`src/rtl/cla_5bit_sub_if.sv`:
```
// Operand/result handshake bundle for the carry-lookahead subtractor.
// The slave view belongs to the subtractor, the master view to whatever feeds and drains it.
interface cla_5bit_sub_if #(
   parameter int WIDTH     = 5,
   parameter int ERR_CNT_W = 8
);
   logic                 i_valid;
   logic                 o_ready;
   logic [WIDTH:0]       i_sum;
   logic [WIDTH-1:0]     i_add1;
   logic                 o_valid;
   logic                 i_ready;
   logic [WIDTH-1:0]     o_add2;
   logic                 o_err;
   logic [ERR_CNT_W-1:0] o_err_cnt;

   modport slave (
      input  i_valid, i_sum, i_add1, i_ready,
      output o_ready, o_valid, o_add2, o_err, o_err_cnt
   );

   modport master (
      output i_valid, i_sum, i_add1, i_ready,
      input  o_ready, o_valid, o_add2, o_err, o_err_cnt
   );
endinterface

```
`src/rtl/cla_5bit_sub.sv`:
```
// Two-stage carry-lookahead subtractor: recovers o_add2 = i_sum - i_add1, flags
// unrepresentable results and keeps a saturating count of delivered errors.
module cla_5bit_sub #(
   parameter int WIDTH     = 5,
   parameter int ERR_CNT_W = 8
) (
   input  logic              i_clk,
   input  logic              i_rst,
   cla_5bit_sub_if.slave     bus
);

   logic [WIDTH:0]       w_a;
   logic [WIDTH:0]       w_b;
   logic                 w_adv1;
   logic                 w_adv2;
   logic [WIDTH+1:0]     w_c;
   logic [WIDTH:0]       w_diff;
   logic                 w_err;

   logic                 r_v1;
   logic [WIDTH:0]       r_g1;
   logic [WIDTH:0]       r_p1;
   logic [WIDTH:0]       r_x1;
   logic                 r_v2;
   logic [WIDTH-1:0]     r_add2;
   logic                 r_err;
   logic [ERR_CNT_W-1:0] r_err_cnt;

   // Subtraction as a + ~b + 1; the +1 enters as carry-in of the lookahead.
   assign w_a = bus.i_sum;
   assign w_b = ~{1'b0, bus.i_add1};

   assign w_adv2      = !r_v2 || bus.i_ready;
   assign w_adv1      = !r_v1 || w_adv2;
   assign bus.o_ready = w_adv1;

   // Each carry is a flat sum of products over G/P (no carry feeds the next one):
   // c[i+1] = G[i] | P[i]G[i-1] | ... | P[i]..P[0]cin, with cin = 1.
   always_comb begin
      logic [WIDTH+1:0] c;
      logic             prod;
      // NOTE: every variable gets a value before any branch or loop so no latch is inferred.
      c    = '0;
      prod = 1'b0;
      c[0] = 1'b1;
      for (int i = 0; i <= WIDTH; i++) begin
         c[i+1] = 1'b1;
         for (int j = 0; j <= i; j++) begin
            c[i+1] = c[i+1] & r_p1[j];
         end
         for (int j = 0; j <= i; j++) begin
            prod = r_g1[j];
            for (int k = j + 1; k <= i; k++) begin
               prod = prod & r_p1[k];
            end
            c[i+1] = c[i+1] | prod;
         end
      end
      w_c = c;
   end

   // No carry-out means a borrow; carry-out with diff[WIDTH] set means the result exceeds WIDTH bits.
   assign w_diff = r_x1 ^ w_c[WIDTH:0];
   assign w_err  = !w_c[WIDTH+1] || w_diff[WIDTH];

   // NOTE: stage-1 operand terms are only observed when r_v1 is set, so they carry no reset.
   always_ff @(posedge i_clk) begin
      if (w_adv1 && bus.i_valid) begin
         r_g1 <= w_a & w_b;
         r_p1 <= w_a | w_b;
         r_x1 <= w_a ^ w_b;
      end
   end

   // NOTE: all state uses non-blocking assignment so every register samples pre-edge values.
   always_ff @(posedge i_clk) begin
      if (i_rst) begin
         r_v1      <= 1'b0;
         r_v2      <= 1'b0;
         r_add2    <= '0;
         r_err     <= 1'b0;
         r_err_cnt <= '0;
      end else begin
         if (w_adv1) begin
            r_v1 <= bus.i_valid;
         end
         if (w_adv2) begin
            r_v2 <= r_v1;
            if (r_v1) begin
               r_add2 <= w_err ? '0 : w_diff[WIDTH-1:0];
               r_err  <= w_err;
            end
         end
         if (r_v2 && bus.i_ready && r_err && (r_err_cnt != '1)) begin
            r_err_cnt <= r_err_cnt + ERR_CNT_W'(1);
         end
      end
   end

   assign bus.o_valid   = r_v2;
   assign bus.o_add2    = r_add2;
   assign bus.o_err     = r_err;
   assign bus.o_err_cnt = r_err_cnt;

endmodule

```
`src/flat_wrapper.sv`:
```
// flat-port wrapper written by rule: the top's interface ports become plain ports
module cla_5bit_sub_flat 
#(
   parameter int WIDTH     = 5,
   parameter int ERR_CNT_W = 8
)
  (i_clk, i_rst, bus_i_valid, bus_i_sum, bus_i_add1, bus_i_ready, bus_o_ready, bus_o_valid, bus_o_add2, bus_o_err, bus_o_err_cnt);
  cla_5bit_sub_if #(.WIDTH(WIDTH), .ERR_CNT_W(ERR_CNT_W)) bus_i ();
  input  logic i_clk;
  input  logic i_rst;
  input wire logic [$bits(bus_i.i_valid)-1:0] bus_i_valid;
  input wire logic [$bits(bus_i.i_sum)-1:0] bus_i_sum;
  input wire logic [$bits(bus_i.i_add1)-1:0] bus_i_add1;
  input wire logic [$bits(bus_i.i_ready)-1:0] bus_i_ready;
  output wire logic [$bits(bus_i.o_ready)-1:0] bus_o_ready;
  output wire logic [$bits(bus_i.o_valid)-1:0] bus_o_valid;
  output wire logic [$bits(bus_i.o_add2)-1:0] bus_o_add2;
  output wire logic [$bits(bus_i.o_err)-1:0] bus_o_err;
  output wire logic [$bits(bus_i.o_err_cnt)-1:0] bus_o_err_cnt;
  assign bus_i.i_valid = bus_i_valid;
  assign bus_i.i_sum = bus_i_sum;
  assign bus_i.i_add1 = bus_i_add1;
  assign bus_i.i_ready = bus_i_ready;
  assign bus_o_ready = bus_i.o_ready;
  assign bus_o_valid = bus_i.o_valid;
  assign bus_o_add2 = bus_i.o_add2;
  assign bus_o_err = bus_i.o_err;
  assign bus_o_err_cnt = bus_i.o_err_cnt;
  cla_5bit_sub #(.WIDTH(WIDTH), .ERR_CNT_W(ERR_CNT_W)) u_core (.i_clk(i_clk), .i_rst(i_rst), .bus(bus_i));
endmodule
```
`config.mk`:
```
export PLATFORM = ihp-sg13g2
export DESIGN_NAME = cla_5bit_sub_flat
export DESIGN_NICKNAME = d
export VERILOG_FILES = /design/src/rtl/cla_5bit_sub_if.sv /design/src/rtl/cla_5bit_sub.sv /design/src/flat_wrapper.sv
export SDC_FILE = /design/constraint.sdc
export NUM_CORES = 1
export LEC_CHECK = 0
export BUFFER_PORTS_ARGS = -buffer_cell sg13g2_buf_2
export CAP_MARGIN = 10
export CELL_PAD_IN_SITES_DETAIL_PLACEMENT = 0
export CELL_PAD_IN_SITES_GLOBAL_PLACEMENT = 1
export CORE_MARGIN = 20
export CORE_UTILIZATION = 30
export CTS_BUF_LIST = sg13g2_buf_8
export DETAILED_ROUTE_END_ITERATION = 10
export PLACE_DENSITY_LB_ADDON = 0.08
export SYNTH_ARGS = -nofsm -noshare
export SYNTH_HDL_FRONTEND = slang
export SYNTH_SLANG_ARGS = --single-unit
```
`constraint.sdc`:
```
create_clock -name i_clk -period 1.1 [get_ports i_clk]
set_input_delay 0.165 -clock i_clk [delete_from_list [all_inputs] [get_ports i_clk]]
set_output_delay 0.165 -clock i_clk [all_outputs]
set_load 0.03 [all_outputs]
```
-- Yosys cells after proc, flatten, opt, wreduce, memory -nomap -nowiden
Index checks and enable logic that the tools add are counted.
- word-level logic and storage cells: 68
- memory bits (writable): 0
- output and inout port bits: 16
- input port bits: 15
- register bits after elaboration: 34
- ROM bits: 0
- latch bits: 0
- memories: 0
- bitwise gates (word level): 46
- muxes and demuxes: 1
- shift-type cells: 0
- multiply operators: 0
- $add $sub $neg: 1
- div/mod/pow operators: 0
- reductions and logical operators: 11
- equality and inequality tests: 1
- magnitude comparators: 0
- operators by type and width (operator ; number):
    $or A1 B1 Y1 ; 21
    $and A1 B1 Y1 ; 20
    $xor A6 B6 Y6 ; 2
    $add A8 B1 Y8 const B ; 1
    $ne A8 B8 Y1 const B ; 1
    $and A6 B6 Y6 ; 1
    $not A5 Y6 ; 1
    $or A6 B6 Y6 ; 1
    $mux W5 ; 1
    $logic_and A1 B1 Y1 ; 4
    $logic_not A1 Y1 ; 3
    $logic_or A1 B1 Y1 ; 3
    $reduce_and A2 Y1 ; 1

-- Longest topological paths before layout
Gate-level depths: netlist (run 1).
- word-level depth: 14
- mapped depth: 6
- depth with buffers taken out: 6

-- Least setup slack after synthesis (run 1)
No wires, ideal clock.
- kind: reg-to-reg
- start: reg u_core.r_v2 (netlist: u_core.bus.o_valid)
- end: reg u_core.r_x1[1]
- setup time: 128 ps
- slack: -28 ps
- required time: 972 ps
- path buffers: 1
- cell stages (with the launch flop): 7
- data arrival time: 1000 ps
- clock period less this slack: 1128 ps
- cell sequence: dfrbpq_1 nand2b_1 or2_1 nand2_1 buf_1 nand2_1 o21ai_1
- longest elaborated chain between the ends: 4
- RTL lines (item ; line ; source):
    start, declared ; cla_5bit_sub.sv:24 ; logic r_v2;
    start signal, assigned ; cla_5bit_sub.sv:88 ; r_v2 <= r_v1;
    $logic_not A1 Y1 ; cla_5bit_sub.sv:33 ; assign w_adv2 = !r_v2 || bus.i_ready;
    $logic_or A1 B1 Y1 ; cla_5bit_sub.sv:33 ;
    $logic_or A1 B1 Y1 ; cla_5bit_sub.sv:34 ; assign w_adv1 = !r_v1 || w_adv2;
    named net bus_o_ready ; flat_wrapper.sv:15 ; output wire logic [$bits(bus_i.o_ready)-1:0] bus_o_ready;
    $logic_and A1 B1 Y1 ; cla_5bit_sub.sv:68 ; if (w_adv1 && bus.i_valid) begin
    end signal, assigned ; cla_5bit_sub.sv:71 ; r_x1 <= w_a ^ w_b;
    end, declared ; cla_5bit_sub.sv:23 ; logic [WIDTH:0] r_x1;
The timed path passes the listed nets, and every way through them passes these cells.
A chain may end at the register's enable or synchronous reset.

-- Worst setup path after layout (run 1)
- start: reg u_core.r_err_cnt[2] (netlist: u_core.bus.o_err_cnt[2])
- end: reg u_core.r_err_cnt[3] (netlist: u_core.bus.o_err_cnt[3])
- longest elaborated chain between the ends: 2
- elaborated cells on any way between the ends: 3
- classes of those cells: add/sub (1); eq/ne (1); reduce/logical (1)
- RTL lines (item ; line ; source):
    start, declared ; cla_5bit_sub.sv:27 ; logic [ERR_CNT_W-1:0] r_err_cnt;
    start signal, assigned ; cla_5bit_sub.sv:95 ; r_err_cnt <= r_err_cnt + ERR_CNT_W'(1);
    branches (longest 2 deep; another with $add A8 B1 Y8) ; - ;
Parallel ways; which one is timed is not known.

==> impl_metrics.csv, run 1 <==
group,metric,value,unit
clock_network,clk_path_buf_depth,2,
clock_network,numCtsBuffers,9,
placement,hpwl,3780,um
power_and_ir_drop,leakage,336,nW
outcome,status,"finished clean",
global_routing,grt_max_degree,9,
critical_path,r2r_cells,6,
layout,drive_above_1_share,19.4,%
critical_path,path_buf_inv,0,
min_path,min-delay-start,"bus_i_sum[5]",
logic_synthesis,syn_area_per_cell,17.0,um2
critical_path,cp_data_required_time,1.15,ns
critical_path,cpMaxStageDelayCell,"dfrbpq_1",
placement,place_inst,236,
clock_network,htreeDepth,3,
critical_path,r2r_end,"u_core.bus.o_err_cnt[3]",
drt,drt-pass1-iter-count,4,
clock_network,clk_pin_slew,0.03,ns
global_routing,grt_pass1_wl,7790,um
min_path,hold_end,"u_core.r_x1[5]",
logic_synthesis,synth_cell_type_count,24,
critical_path,startpoint_type,"flip-flop",
drt,drcViolationCount,0,
power_and_ir_drop,peakVddDrop,7290,uV
sta,max_slew_margin,93.8,%
sta,max_freq,965,MHz
sta,finalCriticalPeriod,1.04,ns
floorplanning,die_area,18700,um2
floorplanning,nWellTaps,0,
global_routing,overflow,0,
floorplanning,die_h,137,um
clock_network,clk_latency,0.17,ns
sta,fin_skew,0.00236,ns
drt,postRouteAntennaNets,0,
critical_path,path_class,"reg -> reg",
critical_path,cpPeakStageDelay,0.21,ns
drt,wl_per_cell,19.4,um
drt,vias,1262,
logic_synthesis,ys_ff_latch,33,
critical_path,r2r_setup_slack,0.06,ns
sta,final-max-slew-violation-count,0,
logic_synthesis,synth_area_leaders,"dfrbpq_1 (58%), o21ai_1 (6.5%), nand2_1 (6.2%), nor2_1 (4.4%), nand2b_1 (3.6%)",
logic_synthesis,synth_top_area_share,57.6,%
floorplanning,row_count,24,
layout,n_fill_cell,549,
layout,instances_no_fill,252,
logic_synthesis,ys_seq_area_share,57.6,%
logic_synthesis,synthCells,165,
layout,nets,262,
sta,holdWs,0.146,ns
layout,seq_area,1620,um2
critical_path,regToRegStartpoint,"u_core.bus.o_err_cnt[2]",
global_routing,antenna_found_initial,0,
min_path,worstHoldPathType,"in -> reg",
drt,drt-total-wl,4890,um
critical_path,end_kind,"flip-flop",
sta,fin_crit_sh,94.2,%
layout,multi_input_area,1120,um2
drt,drt_iter0_drc,36,
critical_path,crit_family,"simple AND/OR/NAND/NOR gates",
layout,areaGrowthSynthToFinish,30.7,%
floorplanning,start_util,32.1,%
critical_path,crit_fanout,4,
floorplanning,core_area,8750,um2
sta,finalSetupTns,0,ns
sta,drv_fanout,0,
clock_network,postCtsSetupRepairBufs,0,
run,drv_cap,0,
sta,worstMarginPinSlew,0.156,ns
min_path,whs_path_depth,2,
critical_path,path_cells,"and3_1 > nand4_1 > and3_2 > nand3_1 > xor2_1 > nor2_1",
sta,setup_violations,0,
floorplanning,ios,31,
placement,io_buffers,30,
logic_synthesis,syn_area,2810,um2
placement,routabilityCongestion,0.494,
clock_network,root_buffer,"buf_8",
drt,vias_per_cell,5.01,
critical_path,worstPathArrival,1.09,ns
layout,finalCoreUtilization,42.0,%
global_routing,first_global_vias,1351,
logic_synthesis,synth_warnings,1,
sta,hold_violations,0,
global_routing,grt_util_all_layers,4.03,%
logic_synthesis,yosys.area.top_type,"dfrbpq_1",
layout,diodes,0,
power_and_ir_drop,power_density,803,nW/um2
floorplanning,die_w,137,um
clock_network,tritoncts,"done",
clock_network,cts.sinks,33,
-- cells by family (layout without fill, tap and decap cells) --
logic type             after synthesis  in the layout  share of synthesized area, %
AO/OA/AOI/OAI                       33             33                          11.1
XOR/XNOR                             9              9                          4.65
flip-flops                          33             33                          57.6
multiplexers                         1              1                         0.646
AND/OR/NAND/NOR                     78             78                          23.5
other                                1             33                         0.258
buffers and inverters               10             65                          2.26
-- registers in the layout, indices dropped and copies added, names as in the netlist --
| name | count |
|---|---|
| u_core.bus.o_err_cnt | 8 |
| u_core.r_x1 | 6 |
| u_core.r_g1 | 6 |
| u_core.bus.o_err | 1 |
| u_core.r_v1 | 1 |
| u_core.bus.o_add2 | 5 |
| u_core.bus.o_valid | 1 |
| u_core.r_p1 | 5 |
-- area by class of cell --
type                    count  area share [%]
flip-flops and latches     33            44.1
multi-input cells         121            30.6
clock buffers               9            5.78
clock inverters             7            1.04
tie cells                  33            6.52
repair buffers             44            11.2
inverters                   5           0.741
-- metal layers --
layer   wire [um]  vias up  global-route usage [%]
Metal2       2650      546                    9.72
Metal5          0        -                       0
Metal3       2230        0                    6.73
Metal1          -      716                       -
Metal4          0        0                       0
-- Yosys cell counts --
cell type	number
or2_1	2
nand4_1	3
xor2_1	5
nand2_1	24
and2_1	2
nor2b_1	7
nand3b_1	1
o21ai_1	20
mux2_1	1
xnor2_1	4
and4_1	1
a22oi_1	5
nand2b_1	11
a21o_1	1
nor3_1	2
nand2_2	1
and3_1	3
tiehi	1
dfrbpq_1	33
buf_1	5
nor2_1	17
a21oi_1	7
inv_1	5
nand3_1	4
-- where the power goes --
part | total, mW | internal, mW | switching, mW
clock network | 0.976 | 0.618 | 0.358
registers | 1.75 | 1.71 | 0.0378
logic | 0.225 | 0.104 | 0.121
total | 2.95 | 2.43 | 0.517
-- worst max path at each step --
stage | start | end | slack [ns] | cells after the start
global placement | bus_i_ready | u_core.r_x1[4] | 0.07 | 7
floorplan | u_core.bus.o_valid | u_core.r_x1[5] | 0.0003 | 6
global route | u_core.r_p1[2] | u_core.bus.o_add2[0] | -0.02 | 7
detailed placement | u_core.bus.o_err_cnt[2] | u_core.bus.o_err_cnt[3] | 0.06 | 6
finish | u_core.bus.o_err_cnt[2] | u_core.bus.o_err_cnt[3] | 0.06 | 6
CTS | u_core.bus.o_err_cnt[3] | u_core.bus.o_err_cnt[3] | 0.03 | 6
-- repair_timing --
item | 4_1_cts | 5_1_grt
endpoints found under the setup margin | 0 | 8
gates resized for setup | 0 | 5
hold buffers | 0 | 0
-- through the flow --
stage | instance area (um2) | setup slack, ns | power, mW
after floorplan | 3040 | 0.000300 | 1.89
after CTS | 3670 | 0.0331 | 2.97
after global routing | 3670 | -0.0152 | 3.07
final | 3670 | 0.0637 | 2.95
after global placement | 3410 | 0.0659 | 1.98
after detailed placement | 3410 | 0.0644 | 1.98
-- placed cells by master, fill, tap and decap left out, types with 5 or more instances in the layout --
| master | synthesis | routed |
|---|---|---|
| a21oi_1 | 7 | 7 |
| inv_1 | 5 | 12 |
| a22oi_1 | 5 | 5 |
| nor2_1 | 17 | 17 |
| nand2_1 | 24 | 24 |
| nand2b_1 | 11 | 11 |
| o21ai_1 | 20 | 20 |
| xor2_1 | 5 | 5 |
| buf_1 | 5 | 9 |
| tiehi | 1 | 33 |
| nor2b_1 | 7 | 7 |
| buf_8 | 0 | 11 |
| buf_2 | 0 | 33 |
| dfrbpq_1 | 33 | 31 |
Note: power is estimated with default switching activity, not from simulation.
==> run 2, diff against run 1 <==
- CORE_ASPECT_RATIO: default -> 1.1
- CORE_UTILIZATION: 30 -> 45
- clock period: 1.1 -> 1.3 ns (I/O delays scaled with it)
==> run 2 against run 1 <==
  * Routed wire length down 3.7%
  * Non-clock buffer count unchanged
  * Critical path depth unchanged
  * Cell count unchanged
  * Sequential power down 15%
  * Clock skew about the same
  * Via count up 0.87%
  * Worst hold slack better by 0.036 ns
  * Die area down 24%
  * Fmax down 4.4%
  * Register-to-register slack better by 0.15 ns
  * Setup slack better by 0.15 ns
==> impl_metrics.csv, run 2 (synthesized netlist as in run 1, its figures left out) <==
group,metric,value,unit
floorplanning,ios,31,
drt,vias,1273,
layout,areaGrowthSynthToFinish,29.3,%
critical_path,crit_start,"u_core.bus.o_err_cnt[1]",
critical_path,cpMaxStageDelayCell,"dfrbpq_1",
drt,drt_iter0_drc,35,
clock_network,clk_pin_slew,0.03,ns
layout,instances_no_fill,252,
floorplanning,die_area,14200,um2
power_and_ir_drop,p_sw,0.422,mW
power_and_ir_drop,peakVddDrop,8770,uV
floorplanning,core_area,5940,um2
sta,fin_skew,0.00248,ns
outcome,status,"finished clean",
critical_path,end_kind,"flip-flop",
critical_path,startpoint_type,"flip-flop",
sta,finalCriticalPeriod,1.08,ns
critical_path,cp_data_required_time,1.35,ns
power_and_ir_drop,comb_power_share,7.4,%
placement,hpwl,3730,um
clock_network,root_buffer,"buf_8",
clock_network,cts_resized,0,
clock_network,numCtsBuffers,9,
critical_path,path_class,"reg -> reg",
sta,setup_violations,0,
clock_network,clk_path_buf_depth,2,
global_routing,overflow,0,
drt,vias_per_cell,5.05,
run,drv_cap,0,
critical_path,regToRegStartpoint,"u_core.bus.o_err_cnt[1]",
sta,max_freq,922,MHz
drt,wl_metal2,2670,um
clock_network,hold_buffers,0,
power_and_ir_drop,leakage,158,nW
power_and_ir_drop,swShare,17.1,%
sta,drv_fanout,0,
sta,hold_violations,0,
sta,finalSetupTns,0,ns
clock_network,cts.sinks,33,
drt,wl_metal3,2000,um
placement,place_inst,236,
critical_path,cpPeakStageDelay,0.23,ns
layout,drive_above_1_share,16.7,%
drt,drt-pass1-iter-count,4,
power_and_ir_drop,pwr-share-clk,32.8,%
power_and_ir_drop,power,2.47,mW
sta,max_slew_margin,94.1,%
global_routing,grt_util_all_layers,5.00,%
drt,drt-total-wl,4710,um
sta,worstMarginPinSlew,0.147,ns
sta,holdWs,0.182,ns
sta,rsz0062_at_grt,"false",
floorplanning,die_w,115,um
critical_path,crit_top_cell,"and3_1",
placement,routabilityCongestion,0.509,
clock_network,htreeDepth,3,
drt,wl_per_cell,18.7,um
global_routing,grt_pass1_wl,7700,um
critical_path,worstPathArrival,1.13,ns
floorplanning,row_count,21,
min_path,min-delay-start,"i_rst",
layout,final_cell_mix,"dfrbpq_1 (33), tiehi (33), buf_2 (32), nand2_1 (24), o21ai_1 (20)",
drt,wl_metal4,42,um
sta,final-max-slew-violation-count,0,
floorplanning,nWellTaps,0,
floorplanning,die_h,123,um
clock_network,clk_latency,0.17,ns
sta,fin_crit_sh,83.4,%
global_routing,first_global_vias,1306,
drt,postRouteAntennaNets,0,
power_and_ir_drop,power.share.sequential,59.7,%
floorplanning,start_util,47.3,%
global_routing,grt_max_degree,9,
placement,io_buffers,30,
critical_path,path_cells,"and3_1 > nand4_1 > and3_1 > nand3_1 > xor2_1 > nor2_1",
min_path,worstHoldPathType,"in -> reg",
critical_path,crit_fanout,5,
layout,diodes,0,
drt,drcViolationCount,0,
layout,largest_reg_flops,8,
layout,n_fill_cell,344,
power_and_ir_drop,power_density,680,nW/um2
layout,nets,262,
clock_network,postCtsSetupRepairBufs,0,
power_and_ir_drop,intPower,2.05,mW
clock_network,tritoncts,"done",
global_routing,antenna_found_initial,0,
==> run 2: changes by cell type in the layout (fill, tap and decap cells not counted), moves of 2 or more <==
cell | previous run | this run
buf_1 | 9 | 12
buf_8 | 11 | 9
dfrbpq_1 | 31 | 33
dfrbpq_2 | 2 | 0
==> run 2: worst max-delay path, delay by kind of cell, from the launching register on <==
family / cells / cell delay (ns)
and+or+nand+nor: 5 / 0.63
xor gates and xnor gates: 1 / 0.11
DFF: 1 / 0.23
==> run 2: area by class of cell <==
class                           count  area, um2  area share (%)
Inverter                            5       27.2           0.749
Multi-Input combinational cell    121       1120            30.9
Clock inverter                      7       38.1            1.05
Clock buffer                        9        212            5.84
Tie cell                           33        240            6.59
Timing Repair Buffer               44        377            10.4
Sequential cell                    33       1620            44.5
==> run 2: metal layers <==
metal | up-vias | GRT usage (%) | share of wire (%)
Metal5 | - | 0 | 0
Metal2 | 546 | 13.1 | 57
Metal3 | 14 | 7.61 | 42
Metal4 | 0 | 0 | 0.89
Metal1 | 713 | - | -
==> run 2: stage by stage <==
| stage | util [%] | instance area, um2 | setup WS (ns) |
|---|---|---|---|
| after floorplan | - | 3040 | 0.172 |
| after global placement | 56.9 | 3380 | 0.230 |
| after detailed placement | 56.9 | 3380 | 0.188 |
| after CTS | 61.1 | 3630 | 0.230 |
| after global routing | 61.1 | 3630 | 0.141 |
| final | 61.1 | 3630 | 0.216 |
==> run 2: worst paths after layout <==
kind	endpoint	slack, ns	cells after the start
max	u_core.bus.o_err_cnt[3]	0.22	6
min	u_core.bus.o_add2[4]	0.18	2
min reg2reg	u_core.r_x1[2]	0.29	2
max reg2reg	u_core.bus.o_err_cnt[3]	0.22	6
==> run 2: power by group through the flow <==
stage               registers, mW  clock network, mW  logic [mW]
finish                       1.48              0.812       0.184
global route                 1.48              0.878       0.206
CTS                          1.48              0.830       0.185
detailed placement           1.49                  0       0.184
global placement             1.48                  0       0.179
floorplan                    1.49                  0       0.113
==> run 3, diff against run 2 <==
- clock period: 1.3 -> 1 ns (I/O delays scaled with it)
==> run 3 against run 2 <==
  * Die area unchanged
  * Core utilization increased by 3.0 points
  * Sequential share of layout area shrank 1.5 points
  * The run now ends with negative setup slack unresolved
  * Clock-buffer cell count did not move
  * Fmax is 8.2% higher
  * Non-clock buffer count increased by 11
  * Cell count increased by 4.4%
  * Critical path type unchanged
  * Routed wire length rose by 0.70%
  * Global-route usage decreased by 0.085 points
==> impl_metrics.csv, run 3 (synthesized netlist as in run 1, its figures left out) <==
group,metric,value,unit
outcome,status,"complete, but fails checks",
outcome,failed_checks,"negative setup slack",
critical_path,crit_fanout,4,
placement,io_buffers,30,
sta,max_freq,998,MHz
floorplanning,core_area,5940,um2
drt,vias,1288,
drt,drt-pass1-iter-count,4,
floorplanning,die_area,14200,um2
critical_path,crit_top_cell,"buf_2",
layout,diodes,0,
floorplanning,nWellTaps,0,
drt,drt_iter0_drc,46,
sta,fin_skew,0.00144,ns
critical_path,worstPathArrival,1.04,ns
drt,postRouteAntennaNets,0,
drt,vias_per_cell,4.90,
critical_path,startpoint_type,"flip-flop",
critical_path,crit_start,"u_core.r_p1[2]",
min_path,worstHoldPathType,"in -> reg",
power_and_ir_drop,power_density,853,nW/um2
floorplanning,row_count,21,
global_routing,grt_pass1_wl,7760,um
placement,dpl_cell_area,3430,um2
global_routing,overflow,0,
clock_network,numCtsBuffers,9,
drt,wl_per_cell,18.0,um
global_routing,grt_util_all_layers,4.92,%
critical_path,r2r_cells,8,
sta,hold_violations,0,
floorplanning,die_w,115,um
sta,drv_fanout,0,
sta,finalCriticalPeriod,1.00,ns
critical_path,cpMaxStageDelayCell,"dfrbpq_2",
drt,drt-total-wl,4740,um
sta,fin_ws,-0.00236,ns
drt,wl_metal2,2720,um
global_routing,first_global_vias,1347,
floorplanning,start_util,47.3,%
critical_path,crit_end,"u_core.bus.o_add2[3]",
clock_network,htreeDepth,3,
drt,wl_metal3,2000,um
placement,routabilityCongestion,0.508,
drt,wl_metal4,17,um
critical_path,path_class,"reg -> reg",
floorplanning,die_h,123,um
critical_path,path_cells,"nand2_2 > o21ai_1 > buf_2 > nand4_1 > nand3_1 > buf_2 > a22oi_1 > nor2_1",
layout,largest_reg_flops,8,
power_and_ir_drop,leakage,155,nW
sta,worstMarginPinSlew,0.168,ns
global_routing,grt_max_degree,9,
critical_path,cpPeakStageDelay,0.20,ns
critical_path,regToRegStartpoint,"u_core.r_p1[2]",
floorplanning,ios,31,
clock_network,clk_pin_slew,0.02,ns
clock_network,cts.sinks,33,
layout,drive_above_1_share,25.5,%
critical_path,end_kind,"flip-flop",
sta,fin_crit_sh,100,%
clock_network,root_buffer,"buf_8",
run,drv_cap,0,
sta,max_slew_margin,93.3,%
clock_network,clk_latency,0.17,ns
layout,stdcell_area,3810,um2
clock_network,hold_buffers,0,
global_routing,antenna_found_initial,0,
critical_path,cp_data_required_time,1.04,ns
clock_network,clk_path_buf_depth,2,
critical_path,r2r_setup_slack,-0.002,ns
clock_network,tritoncts,"done",
critical_path,r2r_end,"u_core.bus.o_add2[3]",
layout,final_cell_mix,"buf_2 (33), tiehi (33), nand2_1 (23), dfrbpq_1 (21), o21ai_1 (20)",
placement,hpwl,3670,um
sta,finalSetupTns,-0.00236,ns
layout,nets,273,
sta,final-max-slew-violation-count,0,
sta,rsz0062_at_grt,"true",
sta,setup_violations,1,
drt,drcViolationCount,0,
layout,areaGrowthSynthToFinish,35.7,%
power_and_ir_drop,peakVddDrop,5200,uV
placement,place_ws,-0.142,ns
[run 3: cell count changes in the layout (fill, tap and decap cells not counted), moves of 3 or more]
cell	delta
dfrbpq_1	-12
dfrbpq_2	+12
buf_1	+6
buf_8	+3
[run 3: per-layer routing]
layer	part of all wire [%]	global-route usage [%]	vias to the layer above
Metal3	42	7.44	8
Metal4	0.36	0	0
Metal1	-	-	738
Metal2	57	12.9	542
Metal5	0	0	-
[run 3: stage by stage]
| stage | hold slack, ns | instances | util, % | total power, mW |
|---|---|---|---|---|
| 2_1_floorplan | 0.203 | 197 | - | 2.08 |
| 3_3_place_gp | 0.275 | 235 | 57.4 | 2.17 |
| 3_5_place_dp | 0.279 | 237 | 57.6 | 2.18 |
| 4_1_cts | 0.122 | 253 | 62.1 | 3.25 |
| 5_1_grt | 0.127 | 263 | 64.1 | 3.36 |
| 6_report | 0.126 | 263 | 64.1 | 3.25 |
[run 3: cell type report]
type	count	area [um2]
flip-flops and latches	33	1640
multi-input cells	121	1140
fillers	311	2130
tie cells	33	240
inverters	5	29.0
repair buffers	55	515
clock buffers	9	212
clock inverters	7	38.1
[run 3: critical path, delay by kind of cell (launching register included)]
family | cells | cell delay [ns]
AOI/OAI and AO/OA | 2 | 0.17
buffers and inverters | 2 | 0.23
DFF | 1 | 0.20
and+or+nand+nor | 4 | 0.29
[run 3: what timing repair did]
action,in CTS,in global routing
endpoints found under the setup margin,15,17
pin swaps,8,11
gates resized for setup,5,11
setup buffers,2,10
[run 3: worst min path at each step]
stage	start	endpoint	slack, ns	cells after the start
2_1_floorplan	i_rst	u_core.bus.o_valid	0.20	1
3_3_place_gp	u_core.r_g1[2]	u_core.r_g1[2]	0.27	2
3_5_place_dp	u_core.r_x1[0]	u_core.r_x1[0]	0.28	2
4_1_cts	i_rst	u_core.bus.o_err_cnt[4]	0.12	2
5_1_grt	i_rst	u_core.bus.o_err_cnt[4]	0.13	2
6_report	i_rst	u_core.bus.o_err_cnt[0]	0.13	2
[run 3: power breakdown]
part           switching, mW  internal (mW)
registers             0.0409           1.89
clock network          0.372          0.680
logic                  0.143          0.131
